--- config.mk ---
export PLATFORM = ihp-sg13g2
export DESIGN_NAME = sseg_scan_decoder
export DESIGN_NICKNAME = d
export VERILOG_FILES = /design/src/rtl/sseg_pkg.sv /design/src/rtl/sseg_pattern_decode.sv /design/src/rtl/sseg_scan_decoder.sv
export SDC_FILE = /design/constraint.sdc
export NUM_CORES = 1
export LEC_CHECK = 0
export BUFFER_PORTS_ARGS = -buffer_cell sg13g2_buf_2
export CORE_MARGIN = 25
export CORE_UTILIZATION = 45
export CTS_CLUSTER_DIAMETER = 50
export DETAILED_ROUTE_END_ITERATION = 8
export GPL_ROUTABILITY_DRIVEN = 1
export HOLD_SLACK_MARGIN = 0.08
export PLACE_DENSITY = 0.69
export SYNTH_ARGS = -nofsm -noshare
export SYNTH_HDL_FRONTEND = slang
export SYNTH_SLANG_ARGS = --single-unit
--- constraint.sdc ---
create_clock -name clk -period 2.2 [get_ports clk]
set_input_delay 0.44 -clock clk [delete_from_list [all_inputs] [get_ports clk]]
set_output_delay 0.44 -clock clk [all_outputs]
set_load 0.03 [all_outputs]
--- src/rtl/sseg_pkg.sv ---
// Shared seven-segment definitions: active-low {g..a} glyph patterns,
// scan decoder state encoding and pattern/anode helper functions.
package sseg_pkg;

   localparam logic [6:0] SEG_0 = 7'h40;
   localparam logic [6:0] SEG_1 = 7'h79;
   localparam logic [6:0] SEG_2 = 7'h24;
   localparam logic [6:0] SEG_3 = 7'h30;
   localparam logic [6:0] SEG_4 = 7'h19;
   localparam logic [6:0] SEG_5 = 7'h12;
   localparam logic [6:0] SEG_6 = 7'h02;
   localparam logic [6:0] SEG_7 = 7'h78;
   localparam logic [6:0] SEG_8 = 7'h00;
   localparam logic [6:0] SEG_9 = 7'h10;
   localparam logic [6:0] SEG_A = 7'h08;
   localparam logic [6:0] SEG_B = 7'h03;
   localparam logic [6:0] SEG_C = 7'h46;
   localparam logic [6:0] SEG_D = 7'h21;
   localparam logic [6:0] SEG_E = 7'h06;
   localparam logic [6:0] SEG_F = 7'h0E;

   typedef enum logic [1:0] {
      ST_WAIT     = 2'd0,
      ST_SETTLING = 2'd1,
      ST_HOLD     = 2'd2
   } scan_state_t;

   typedef struct packed {
      logic       ok;
      logic [3:0] nib;
   } seg_dec_t;

   function automatic seg_dec_t seg_decode(input logic [6:0] pat);
      seg_dec_t d;
      d.ok  = 1'b1;
      d.nib = 4'h0;
      case (pat)
         SEG_0:   d.nib = 4'h0;
         SEG_1:   d.nib = 4'h1;
         SEG_2:   d.nib = 4'h2;
         SEG_3:   d.nib = 4'h3;
         SEG_4:   d.nib = 4'h4;
         SEG_5:   d.nib = 4'h5;
         SEG_6:   d.nib = 4'h6;
         SEG_7:   d.nib = 4'h7;
         SEG_8:   d.nib = 4'h8;
         SEG_9:   d.nib = 4'h9;
         SEG_A:   d.nib = 4'hA;
         SEG_B:   d.nib = 4'hB;
         SEG_C:   d.nib = 4'hC;
         SEG_D:   d.nib = 4'hD;
         SEG_E:   d.nib = 4'hE;
         SEG_F:   d.nib = 4'hF;
         default: d.ok  = 1'b0;
      endcase
      return d;
   endfunction

   // Inverse mapping for the display driver side.
   function automatic logic [6:0] seg_encode(input logic [3:0] nib);
      logic [6:0] p;
      case (nib)
         4'h0: p = SEG_0;
         4'h1: p = SEG_1;
         4'h2: p = SEG_2;
         4'h3: p = SEG_3;
         4'h4: p = SEG_4;
         4'h5: p = SEG_5;
         4'h6: p = SEG_6;
         4'h7: p = SEG_7;
         4'h8: p = SEG_8;
         4'h9: p = SEG_9;
         4'hA: p = SEG_A;
         4'hB: p = SEG_B;
         4'hC: p = SEG_C;
         4'hD: p = SEG_D;
         4'hE: p = SEG_E;
         default: p = SEG_F;
      endcase
      return p;
   endfunction

   function automatic logic an_onehot_low(input logic [3:0] an);
      logic r;
      case (an)
         4'b1110, 4'b1101, 4'b1011, 4'b0111: r = 1'b1;
         default:                            r = 1'b0;
      endcase
      return r;
   endfunction

   function automatic logic [1:0] an_slot(input logic [3:0] an);
      logic [1:0] s;
      case (an)
         4'b1101: s = 2'd1;
         4'b1011: s = 2'd2;
         4'b0111: s = 2'd3;
         default: s = 2'd0;
      endcase
      return s;
   endfunction

endpackage

--- src/rtl/sseg_pattern_decode.sv ---
// Combinational seven-segment pattern to hex nibble decode with a
// flag for patterns that are not one of the sixteen hex glyphs.
module sseg_pattern_decode
   import sseg_pkg::*;
(
   input  logic [6:0] pat,
   output logic [3:0] nib,
   output logic       ok
);

   seg_dec_t dec;

   assign dec = seg_decode(pat);
   assign nib = dec.nib;
   assign ok  = dec.ok;

endmodule

--- src/rtl/sseg_scan_decoder.sv ---
// Recovers a 16-bit hex word by watching a multiplexed, active-low
// four-digit seven-segment display bus (anodes + segments).
//
// state       | meaning
// ------------+--------------------------------------------------------
// ST_WAIT     | anodes not exactly one-low, nothing to sample
// ST_SETTLING | one digit active, counting stable cycles before sampling
// ST_HOLD     | digit sampled, waiting for the anodes to move on
module sseg_scan_decoder
   import sseg_pkg::*;
#(
   parameter int unsigned SETTLE        = 4,
   parameter int unsigned FRAME_TIMEOUT = 400000
) (
   input  logic        clk,
   input  logic        reset,
   input  logic [3:0]  an,
   input  logic [6:0]  sseg,
   output logic [15:0] value,
   output logic        valid,
   output logic        seg_err,
   output logic        timeout,
   output logic [3:0]  digit_mask
);

   localparam logic [7:0]  SETTLE_LAST = 8'(SETTLE - 1);
   localparam logic [23:0] FRAME_LAST  = 24'(FRAME_TIMEOUT - 1);

   scan_state_t state, state_nxt;

   logic [3:0]  an_q, an_p;
   logic [6:0]  sseg_q, sseg_p;
   logic [7:0]  settle_cnt;
   logic [23:0] frame_cnt;
   logic [15:0] frame_buf;

   logic       onehot, an_changed, changed;
   logic       cnt_load, cnt_inc, sample;
   logic [3:0] dec_nib;
   logic       dec_ok;
   logic       sample_ok, frame_done, frame_expire;
   logic [1:0] slot;

   // Two register stages: the first is the only synchroniser on the
   // external bus, the second gives the previous cycle for change detect.
   always_ff @(posedge clk or posedge reset) begin
      if (reset) begin
         an_q   <= 4'hF;
         an_p   <= 4'hF;
         sseg_q <= 7'h7F;
         sseg_p <= 7'h7F;
      end else begin
         an_q   <= an;
         an_p   <= an_q;
         sseg_q <= sseg;
         sseg_p <= sseg_q;
      end
   end

   assign onehot     = an_onehot_low(an_q);
   assign an_changed = (an_q != an_p);
   assign changed    = an_changed || (sseg_q != sseg_p);
   assign slot       = an_slot(an_q);

   sseg_pattern_decode u_decode (
      .pat (sseg_q),
      .nib (dec_nib),
      .ok  (dec_ok)
   );

   always_ff @(posedge clk or posedge reset) begin
      if (reset) state <= ST_WAIT;
      else       state <= state_nxt;
   end

   always_comb begin
      state_nxt = state;
      case (state)
         ST_WAIT: begin
            if (onehot) state_nxt = ST_SETTLING;
         end
         ST_SETTLING: begin
            if (!onehot)                         state_nxt = ST_WAIT;
            else if (!changed && settle_cnt == SETTLE_LAST) state_nxt = ST_HOLD;
         end
         ST_HOLD: begin
            if (an_changed) state_nxt = onehot ? ST_SETTLING : ST_WAIT;
         end
         default: state_nxt = ST_WAIT;
      endcase
   end

   always_comb begin
      cnt_load = 1'b0;
      cnt_inc  = 1'b0;
      sample   = 1'b0;
      case (state)
         ST_WAIT:     cnt_load = onehot;
         ST_SETTLING: begin
            if (onehot) begin
               if (changed)                         cnt_load = 1'b1;
               else if (settle_cnt == SETTLE_LAST)  sample   = 1'b1;
               else                                 cnt_inc  = 1'b1;
            end
         end
         ST_HOLD:     cnt_load = an_changed && onehot;
         default:     ;
      endcase
   end

   always_ff @(posedge clk or posedge reset) begin
      if (reset)         settle_cnt <= 8'd0;
      else if (cnt_load) settle_cnt <= 8'd0;
      else if (cnt_inc)  settle_cnt <= settle_cnt + 8'd1;
   end

   assign sample_ok    = sample && dec_ok;
   assign frame_done   = (digit_mask == 4'hF);
   assign frame_expire = (digit_mask != 4'h0) && (frame_cnt == FRAME_LAST);

   // A full mask is shown for one cycle, then published and cleared;
   // no sample can land in that cycle because the FSM is in HOLD.
   always_ff @(posedge clk or posedge reset) begin
      if (reset) begin
         frame_buf  <= 16'h0000;
         digit_mask <= 4'h0;
         frame_cnt  <= 24'd0;
         value      <= 16'h0000;
         valid      <= 1'b0;
         seg_err    <= 1'b0;
         timeout    <= 1'b0;
      end else begin
         valid   <= 1'b0;
         timeout <= 1'b0;
         seg_err <= sample && !dec_ok;

         if (digit_mask == 4'h0 || frame_done || frame_expire)
            frame_cnt <= 24'd0;
         else
            frame_cnt <= frame_cnt + 24'd1;

         if (frame_done) begin
            value      <= frame_buf;
            valid      <= 1'b1;
            digit_mask <= 4'h0;
         end else if (sample_ok) begin
            frame_buf[{slot, 2'b00} +: 4] <= dec_nib;
            digit_mask[slot]              <= 1'b1;
         end else if (frame_expire) begin
            digit_mask <= 4'h0;
            timeout    <= 1'b1;
         end
      end
   end

endmodule

==> impl_metrics.csv, run 1 <==
group,metric,value,unit
outcome,outcome,"complete, but fails checks",
outcome,violations_in_the_final_reports,"fanout limit",
layout,finish.net_count,503,
timing,maxSlewViolCount,0,
drt,post_drt_wl_per_cell,25.4,um
die,number_of_core_rows,35,
synthesis,netlist.area_leader.share,55.8,%
synthesis,synth.top_cells.by_count,"95 x dfrbpq_1, 41 x nor2_1, 33 x mux2_1",
die,die_area,34600,um2
synthesis,yosys.area.top_type,"dfrbpq_1",
synthesis,netlist_area,8340,um2
place,portBuffers,35,
die,tapcell.inserted,0,
critical_path,worst_path_slowest_cell,"nand4_1",
synthesis,syn-num-nets,452,
global_route,antenna_violations_before_repair,0,
synthesis,yosysMostFrequentCell,"dfrbpq_1",
synthesis,synth.lib_cells_used.distinct,33,
global_route,globalRoute.totalOverflow,0,
layout,final.fill_count,1019,
critical_path,arrival,2140,ps
drt,antenna_left,0,
clocking,clkSinkCount,95,
clocking,cts_buffers,17,
critical_path,critical_path.cell_chain,"xnor2_1 -> nand4_1 -> or3_1 -> nor4_2 -> nand4_1 -> mux2_1",
critical_path,setup.worst_path.start_class,"register",
critical_path,critical-path-top-cell-by-count,"nand4_1",
synthesis,ranking_of_synthesized_cells_by_area,"dfrbpq_1 56%, mux2_1 7.2%, xnor2_1 4.4%",
timing,final_worst_path_cycle_share,87.8,%
power,powerDensity,386,nW/um2
drt,drcViolationCount,0,
layout,layout-drive-gt1-share,12.3,%
place,replace_congestion,0.533,
clocking,max_h_tree_level,4,
clocking,max-clock-path-buffers,2,
drt,drt_iter0_drc,190,
die,floorplan.initialDensity,46.6,%
drt,firstDrtPassIters,4,
timing,rsz0062_at_grt,"false",
critical_path,cpPeakStageDelay,410,ps
layout,layout.core_utilization,49.5,%
global_route,grt_use_total,5.05,%
timing,fin_ws,268,ps
clocking,ctsHoldBuffers,0,
global_route,grt_pass1_wl,20.1,mm
synthesis,synth-seq-area-share,55.8,%
timing,timing.final.setup_violations,0,
synthesis,synth.yosys.warnings,1,
place,post_detailed_placement_half_perimeter_wirelength,9.59,mm
place,pre_cts_slack,290,ps
clocking,clock_tree.root_cell,"buf_4",
job,maxCapViolCount,0,
timing,timing.final.hold_violations,0,
timing,max-slew-margin-rel,84.6,%
die,fp.coreArea,17900,um2
drt,route.vias.total,3105,
synthesis,synth.ff_latch_count,95,
critical_path,critical_path_required,2410,ps
power,maximum_ir_drop_on_the_vdd_rail,3810,uV
synthesis,avgSynthCellArea,19.0,um2
timing,tns,0,ps
timing,max_freq,518,MHz
critical_path,critPathCaptureType,"register",
layout,n_antenna_cell,0,
die,floorplan.die.width,186,um
critical_path,path_class,"register to register",
layout,layout-area-overhead-vs-synth,6.29,%
drt,avgViaCountPerCell,6.35,
clocking,clkSlewWorstSetupHoldPaths,30,ps
timing,worst_clock_skew,4.60,ps
die,top_level_ports,36,
clocking,postCtsResizedCells,0,
synthesis,synth_ff_type,"dfrbpq_1",
drt,totalWireLength,12.4,mm
timing,drv_fanout,1,
timing,tightestPinTransition,387,ps
clocking,cts_tree,"done",
global_route,pin_count_of_the_biggest_net_entering_global_routing,17,
power,power_leakage,606,nW
critical_path,critical_path.max_fanout,8,
synthesis,syn-instance-count,439,
die,die_h,186,um
clocking,worstSkewPairLatency,330,ps
clocking,postCtsSetupRepairBufs,0,
global_route,grt_pass1_vias,3291,
timing,period_minus_slack,1930,ps
hold_path,min_path_type,"input port to register",
==> state kept, by name, indices dropped and copies added (netlist names) <==
| signal | count |
|---|---|
| timeout | 1 |
| frame_buf | 16 |
| digit_mask | 4 |
| settle_cnt | 8 |
| frame_cnt | 24 |
| valid | 1 |
| sseg_p | 7 |
| an_p | 4 |
| an_q | 4 |
| value | 16 |
| sseg_q | 7 |
| seg_err | 1 |
| state | 2 |
==> cells by family after synthesis <==
| group | after synthesis | share of synthesized area, % |
|---|---|---|
| simple gates | 168 | 18.9 |
| compound gates | 42 | 4.76 |
| xor+xnor | 36 | 6.27 |
| flops | 95 | 55.8 |
| mux | 33 | 7.18 |
| buf+inv | 65 | 7.03 |
==> cells in the final DEF, fill, tap and decap left out, types with 13 or more instances in the layout <==
master / n
dfrbpq_1: 95
nor2_1: 41
buf_2: 36
mux2_1: 33
inv_1: 32
buf_1: 29
xnor2_1: 25
nand2_1: 24
nand4_1: 20
o21ai_1: 19
a21oi_1: 17
buf_8: 16
nand3_1: 15
nor3_1: 13
==> metal layers <==
| metal | vias up | GRT usage, % | wire length [um] |
|---|---|---|---|
| Metal5 | - | 0 | 0 |
| Metal4 | 0 | 0 | 184 |
| Metal3 | 47 | 8.38 | 5860 |
| Metal2 | 1390 | 12.2 | 6380 |
| Metal1 | 1668 | - | - |
==> report_power, final <==
part / switching, mW / internal, mW / total, mW
registers: 0.0209 / 2.35 / 2.37
clock network: 0.393 / 0.549 / 0.943
logic: 0.0678 / 0.0391 / 0.107
==> worst max-delay path, delay by kind of cell (launching register included) <==
family           cells  cell delay [ps]
flip-flops           1              270
multiplexers         1              220
AND/OR/NAND/NOR      4             1210
XOR/XNOR             1              130
==> metrics by stage <==
step | cells | area [um2] | power, mW | hold slack, ps
floorplan | 439 | 8340 | 2.48 | 212
global placement | 471 | 8460 | 2.50 | 222
detailed placement | 471 | 8460 | 2.50 | 222
CTS | 489 | 8860 | 3.44 | 194
global route | 489 | 8860 | 3.52 | 176
finish | 489 | 8860 | 3.42 | 209
==> worst paths after layout <==
path | slack [ps] | start | depth (start not counted) | end
hold / removal | 210 | sseg[1] | 2 | sseg_q[1]
max in group asynchronous | 1300 | reset | 5 | value[10]
setup / recovery | 270 | an_q[2] | 6 | frame_buf[0]
hold reg to reg | 230 | sseg_q[4] | 0 | sseg_p[4]
min in group asynchronous | 330 | reset | 2 | frame_cnt[7]
setup reg to reg | 270 | an_q[2] | 6 | frame_buf[0]
==> cell type report <==
| cell class | count | area [um2] | share of cell area [%] |
|---|---|---|---|
| multi-input cells | 279 | 3100 | 35.0 |
| clock inverters | 1 | 5.44 | 0.0614 |
| repair buffers | 65 | 537 | 6.06 |
| flip-flops and latches | 95 | 4650 | 52.5 |
| inverters | 32 | 176 | 1.99 |
| clock buffers | 17 | 392 | 4.42 |
(Power assumes the default switching activity.)
==> run 2, diff against run 1 <==
--- a/config.mk
+++ b/config.mk
@@ -15,4 +15,5 @@
 export PLACE_DENSITY = 0.69
 export SYNTH_ARGS = -nofsm -noshare
 export SYNTH_HDL_FRONTEND = slang
+export SYNTH_HIERARCHICAL = 1
 export SYNTH_SLANG_ARGS = --single-unit
==> constraint.sdc (replaced) <==
create_clock -name clk -period 2.2 [get_ports clk]
set_input_delay 0.11 -clock clk [delete_from_list [all_inputs] [get_ports clk]]
set_output_delay 0.11 -clock clk [all_outputs]
set_load 0.03 [all_outputs]
==> impl_metrics.csv, run 2 <==
group,metric,value,unit
global_route,pin_count_of_the_biggest_net_entering_global_routing,17,
synthesis,synth.ff_latch_count,95,
die,fp.coreArea,18000,um2
drt,dr_wl_metal4,228,um
layout,largest_register,"frame_cnt",
power,total_power,3.45,mW
timing,max_freq,530,MHz
layout,largest_register_ff_count,24,
critical_path,path_class,"register to register",
die,floorplan.initialDensity,46.7,%
critical_path,critical_path.max_fanout,6,
layout,layout.core_utilization,51.3,%
timing,tightestPinTransition,454,ps
synthesis,synth_compound_gate_area_share,4.28,%
drt,drt_iter0_drc,164,
global_route,antenna_violations_before_repair,0,
timing,tns,0,ps
synthesis,synth.top_cells.by_count,"95 x dfrbpq_1, 44 x nor2_1, 33 x mux2_1",
clocking,max-clock-path-buffers,2,
die,floorplan.die.width,187,um
place,portBuffers,35,
global_route,grt_pass1_wl,20.9,mm
timing,rsz0062_at_grt,"false",
timing,final_worst_path_cycle_share,85.7,%
synthesis,avgSynthCellArea,19.3,um2
clocking,postCtsResizedCells,0,
synthesis,synth_ff_type,"dfrbpq_1",
synthesis,netlist_area,8390,um2
timing,worst_clock_skew,6.71,ps
drt,wire_length_on_metal3,5.84,mm
drt,post_drt_wl_per_cell,24.8,um
global_route,grt_pass1_vias,3329,
timing,timing.final.hold_violations,0,
drt,route.vias.total,3204,
layout,finish.net_count,524,
synthesis,yosysMostFrequentCell,"dfrbpq_1",
drt,avgViaCountPerCell,6.28,
synthesis,synth-seq-area-share,55.5,%
place,post_detailed_placement_half_perimeter_wirelength,9.50,mm
layout,layout-drive-gt1-share,11.6,%
die,number_of_core_rows,35,
drt,antenna_left,0,
timing,timing.hold.ws,119,ps
clocking,clkSinkCount,95,
synthesis,fraction_of_synthesized_cell_area_in_xor_and_xnor_cells,7.44,%
synthesis,ranking_of_synthesized_cells_by_area,"dfrbpq_1 55%, mux2_1 7.1%, xor2_1 4.3%",
global_route,grt_use_total,5.20,%
layout,reg.largest.list,"frame_cnt (24), frame_buf (16), value (16)",
timing,period_minus_slack,1890,ps
layout,most-common-layout-cells,"95 x dfrbpq_1, 44 x nor2_1, 35 x buf_2",
clocking,worstSkewPairLatency,330,ps
synthesis,syn-num-nets,447,
critical_path,crit-reg2reg-capture,"frame_buf[6]",
drt,drcViolationCount,0,
clocking,cts_tree,"done",
synthesis,yosys.area.top_type,"dfrbpq_1",
timing,timing.final.setup_violations,0,
drt,routedLengthmetal2,6.59,mm
clocking,clock_tree.root_cell,"buf_4",
die,die_h,187,um
power,power_leakage,596,nW
power,maximum_ir_drop_on_the_vdd_rail,4840,uV
critical_path,ff2ff_setup_slack,310,ps
timing,maxSlewViolCount,0,
synthesis,netlist.area_leader.share,55.5,%
place,pre_cts_slack,372,ps
synthesis,synth.yosys.warnings,4,
job,maxCapViolCount,0,
hold_path,min_path_type,"input port to asynchronous set/reset pin",
die,top_level_ports,36,
clocking,max_h_tree_level,4,
critical_path,critPathCaptureType,"register",
power,powerDensity,374,nW/um2
place,replace_congestion,0.484,
layout,n_antenna_cell,0,
timing,max-slew-margin-rel,81.9,%
critical_path,arrival,2100,ps
critical_path,worst-r2r-cell-count,10,
synthesis,synth.lib_cells_used.distinct,35,
global_route,globalRoute.totalOverflow,0,
clocking,cts_buffers,17,
critical_path,critical_path_required,2420,ps
synthesis,synth_simple_gate_area_share,20.3,%
synthesis,syn-instance-count,434,
drt,totalWireLength,12.7,mm
die,die_area,34800,um2
clocking,clkSlewWorstSetupHoldPaths,30,ps
synthesis,yosys-mux-area-fraction,7.14,%
die,tapcell.inserted,0,
critical_path,setup.worst_path.start_class,"register",
timing,drv_fanout,1,
outcome,outcome,"complete, but fails checks",
synthesis,synth_comb_area_leader,"simple AND/OR/NAND/NOR gates",
drt,firstDrtPassIters,4,
critical_path,worst_r2r_startpoint,"sseg_q[0]",
layout,most_common_cell_after_layout_fill_and_taps_aside,"dfrbpq_1",
timing,fin_ws,315,ps
outcome,violations_in_the_final_reports,"fanout limit",
layout,layout-area-overhead-vs-synth,9.90,%
## run 2: where the power goes
part	switching (mW)	internal, mW	total, mW
clock	0.409	0.549	0.959
combinational	0.0777	0.0554	0.133
sequential	0.0120	2.34	2.35
## run 2: repair_timing
action | 4_1_cts | 5_1_grt
setup buffers | 0 | 0
hold endpoints to repair | 11 | 0
endpoints found under the setup margin | 0 | 0
hold buffers | 11 | 0
## run 2: layout make-up
type / instances / area, um2
Clock buffer: 17 / 392
Clock inverter: 1 / 5.44
Fill cell: 984 / 8750
Inverter: 32 / 174
Multi-Input combinational cell: 290 / 3290
Sequential cell: 95 / 4650
Timing Repair Buffer: 75 / 708
## run 2: worst max path at each step
stage | start | slack [ps] | end
global route | sseg_q[0] | 130 | frame_buf[4]
CTS | sseg_q[0] | 350 | frame_buf[6]
detailed placement | sseg_q[0] | 370 | frame_buf[6]
floorplan | reset | 240 | an_p[0]
global placement | sseg_q[0] | 470 | frame_buf[6]
finish | sseg_q[0] | 310 | frame_buf[6]
## run 2: cell families after synthesis
| group | after synthesis |
|---|---|
| muxes | 33 |
| DFF | 95 |
| xor gates and xnor gates | 43 |
| and+or+nand+nor | 178 |
| buffers and inverters | 49 |
| AOI/OAI and AO/OA | 36 |
## run 2: worst max-delay path, stage by stage (launching register included)
cell and delay, ps:
dfrbpq_1 190, inv_1 100, buf_1 160, nand2b_1 160
nor4_1 210, a221oi_1 100, nand4_1 100, nand2_1 90
nor2_1 100, nand4_1 350, mux2_1 210
## run 2: layer usage
metal | part of all wire (%) | GRT usage [%]
Metal2 | 52 | 12.6
Metal3 | 46 | 8.54
Metal4 | 1.8 | 0.0911
Metal5 | 0 | 0
## run 2: through the flow
stage	instance area, um2	cells
floorplan	8390	434
global placement	8650	481
detailed placement	8650	481
CTS	9220	510
global route	9220	510
finish	9220	510
==> run 3, diff against run 2 <==
--- a/config.mk
+++ b/config.mk
@@ -6,13 +6,14 @@
 export NUM_CORES = 1
 export LEC_CHECK = 0
 export BUFFER_PORTS_ARGS = -buffer_cell sg13g2_buf_2
+export CAP_MARGIN = 20
 export CORE_MARGIN = 25
-export CORE_UTILIZATION = 45
+export CORE_UTILIZATION = 54
 export CTS_CLUSTER_DIAMETER = 50
 export DETAILED_ROUTE_END_ITERATION = 8
 export GPL_ROUTABILITY_DRIVEN = 1
 export HOLD_SLACK_MARGIN = 0.08
-export PLACE_DENSITY = 0.69
+export PLACE_DENSITY = 0.8
 export SYNTH_ARGS = -nofsm -noshare
 export SYNTH_HDL_FRONTEND = slang
 export SYNTH_HIERARCHICAL = 1
==> impl_metrics.csv, run 3 (synthesis gave the netlist of run 2 again) <==
group,metric,value,unit
timing,rsz0062_at_grt,"false",
drt,wire_length_on_metal3,5.55,mm
outcome,outcome,"complete, but fails checks",
place,portBuffers,35,
outcome,violations_in_the_final_reports,"fanout limit",
timing,max_freq,522,MHz
clocking,max_h_tree_level,4,
global_route,grt_pass1_wl,21.9,mm
job,maxCapViolCount,0,
drt,post_drt_wl_per_cell,25.4,um
layout,most_common_cell_after_layout_fill_and_taps_aside,"dfrbpq_1",
critical_path,critical_path.max_fanout,6,
layout,largest_register,"frame_cnt",
critical_path,critical-path-top-cell-by-count,"nand4_1",
drt,avgViaCountPerCell,6.55,
critical_path,path_class,"register to register",
layout,n_antenna_cell,0,
critical_path,cpPeakStageDelay,390,ps
power,powerDensity,373,nW/um2
global_route,antenna_violations_before_repair,0,
drt,routedLengthmetal2,6.91,mm
power,power_leakage,414,nW
layout,reg.largest.list,"frame_cnt (24), frame_buf (16), value (16)",
timing,worst_clock_skew,6.18,ps
place,replace_congestion,0.545,
clocking,clkSlewWorstSetupHoldPaths,40,ps
timing,period_minus_slack,1910,ps
drt,drcViolationCount,0,
layout,layout.core_utilization,61.7,%
die,top_level_ports,36,
die,die_area,30500,um2
timing,drv_fanout,1,
global_route,pin_count_of_the_biggest_net_entering_global_routing,17,
timing,tns,0,ps
clocking,max-clock-path-buffers,2,
layout,layout-drive-gt1-share,11.7,%
drt,dr_wl_metal4,508,um
layout,finish.net_count,525,
layout,most-common-layout-cells,"95 x dfrbpq_1, 44 x nor2_1, 36 x buf_2",
timing,timing.final.hold_violations,0,
timing,maxSlewViolCount,0,
critical_path,critical_path_required,2420,ps
global_route,grt_use_total,6.05,%
critical_path,worst_path_slowest_cell,"nand4_1",
drt,route.vias.total,3346,
clocking,clock_tree.root_cell,"buf_4",
drt,totalWireLength,13.0,mm
place,placedCellCount,481,
timing,timing.final.setup_violations,0,
critical_path,setup.worst_path.start_class,"register",
die,number_of_core_rows,32,
timing,tightestPinTransition,418,ps
critical_path,critPathCaptureType,"register",
die,tapcell.inserted,0,
global_route,globalRoute.totalOverflow,0,
timing,timing.hold.ws,229,ps
drt,antenna_left,0,
clocking,worstSkewPairLatency,340,ps
hold_path,min_path_type,"register to register",
clocking,cts_buffers,17,
critical_path,cp_top_family,"simple AND/OR/NAND/NOR gates",
layout,largest_register_ff_count,24,
die,floorplan.die.width,175,um
clocking,clkSinkCount,95,
layout,layout-area-overhead-vs-synth,10.1,%
die,die_h,175,um
critical_path,cp_num_buf_inv,2,
clocking,cts_tree,"done",
drt,drt_iter0_drc,224,
clocking,postCtsSetupRepairBufs,0,
global_route,grt_pass1_vias,3528,
critical_path,arrival,2130,ps
critical_path,critical_path.cell_chain,"inv_1 -> buf_1 -> nand2b_1 -> nor4_1 -> a221oi_1 -> nand4_1 -> nand2_1 -> nor2_1 -> nand4_1 -> mux2_1",
die,fp.coreArea,15000,um2
layout,instances_no_fill,511,
layout,finish.instance_area,9240,um2
place,post_detailed_placement_half_perimeter_wirelength,9.77,mm
timing,final_worst_path_cycle_share,87.0,%
place,place_area,8650,um2
timing,max-slew-margin-rel,83.3,%
power,maximum_ir_drop_on_the_vdd_rail,4730,uV
critical_path,ff2ff_setup_slack,290,ps
die,floorplan.initialDensity,56.0,%
drt,firstDrtPassIters,4,
-- run 3: area by class of cell --
type	count	area (um2)
Fill cell	717	5740
Timing Repair Buffer	76	726
Multi-Input combinational cell	290	3290
Sequential cell	95	4650
Clock buffer	17	392
Clock inverter	1	5.44
Inverter	32	174
-- run 3: worst register-to-register path, delay by kind of cell, from the launching register on --
family                 cells  stage delay (ps)
AOI/OAI and AO/OA          1              100
muxes                      1              220
and+or+nand+nor            6             1040
DFF                        1              190
buffers and inverters      2              240
-- run 3: path summary, 6_finish.rpt --
| kind | from | end | cells after the start |
|---|---|---|---|
| setup / recovery | sseg_q[0] | frame_buf[3] | 10 |
| hold / removal | sseg_q[0] | sseg_p[0] | 0 |
| setup reg to reg | sseg_q[0] | frame_buf[3] | 10 |
| hold reg to reg | sseg_q[0] | sseg_p[0] | 0 |
| max in group asynchronous | reset | frame_buf[3] | 6 |
| min in group asynchronous | reset | settle_cnt[0] | 3 |
-- run 3: power by group --
group	internal (mW)	switching (mW)
sequential	2.34	0.0129
combinational	0.0565	0.0772
clock	0.550	0.406
-- run 3: metrics by stage --
step	worst slack [ps]	total power [mW]
after floorplan	244	2.48
after global routing	73.6	3.54
after global placement	417	2.49
final	285	3.44
after CTS	326	3.46
after detailed placement	346	2.50
-- run 3: metal layers --
metal | up-vias | part of all wire (%) | GRT usage (%)
Metal1 | 1717 | - | -
Metal2 | 1526 | 53 | 15.6
Metal3 | 101 | 43 | 9.13
Metal4 | 2 | 3.9 | 0.174
Metal5 | - | 0.12 | 0
-- run 3: repair_timing --
| action | CTS | global route |
|---|---|---|
| gates resized for setup | 0 | 0 |
| hold buffers | 12 | 0 |
| hold endpoints to repair | 12 | 0 |
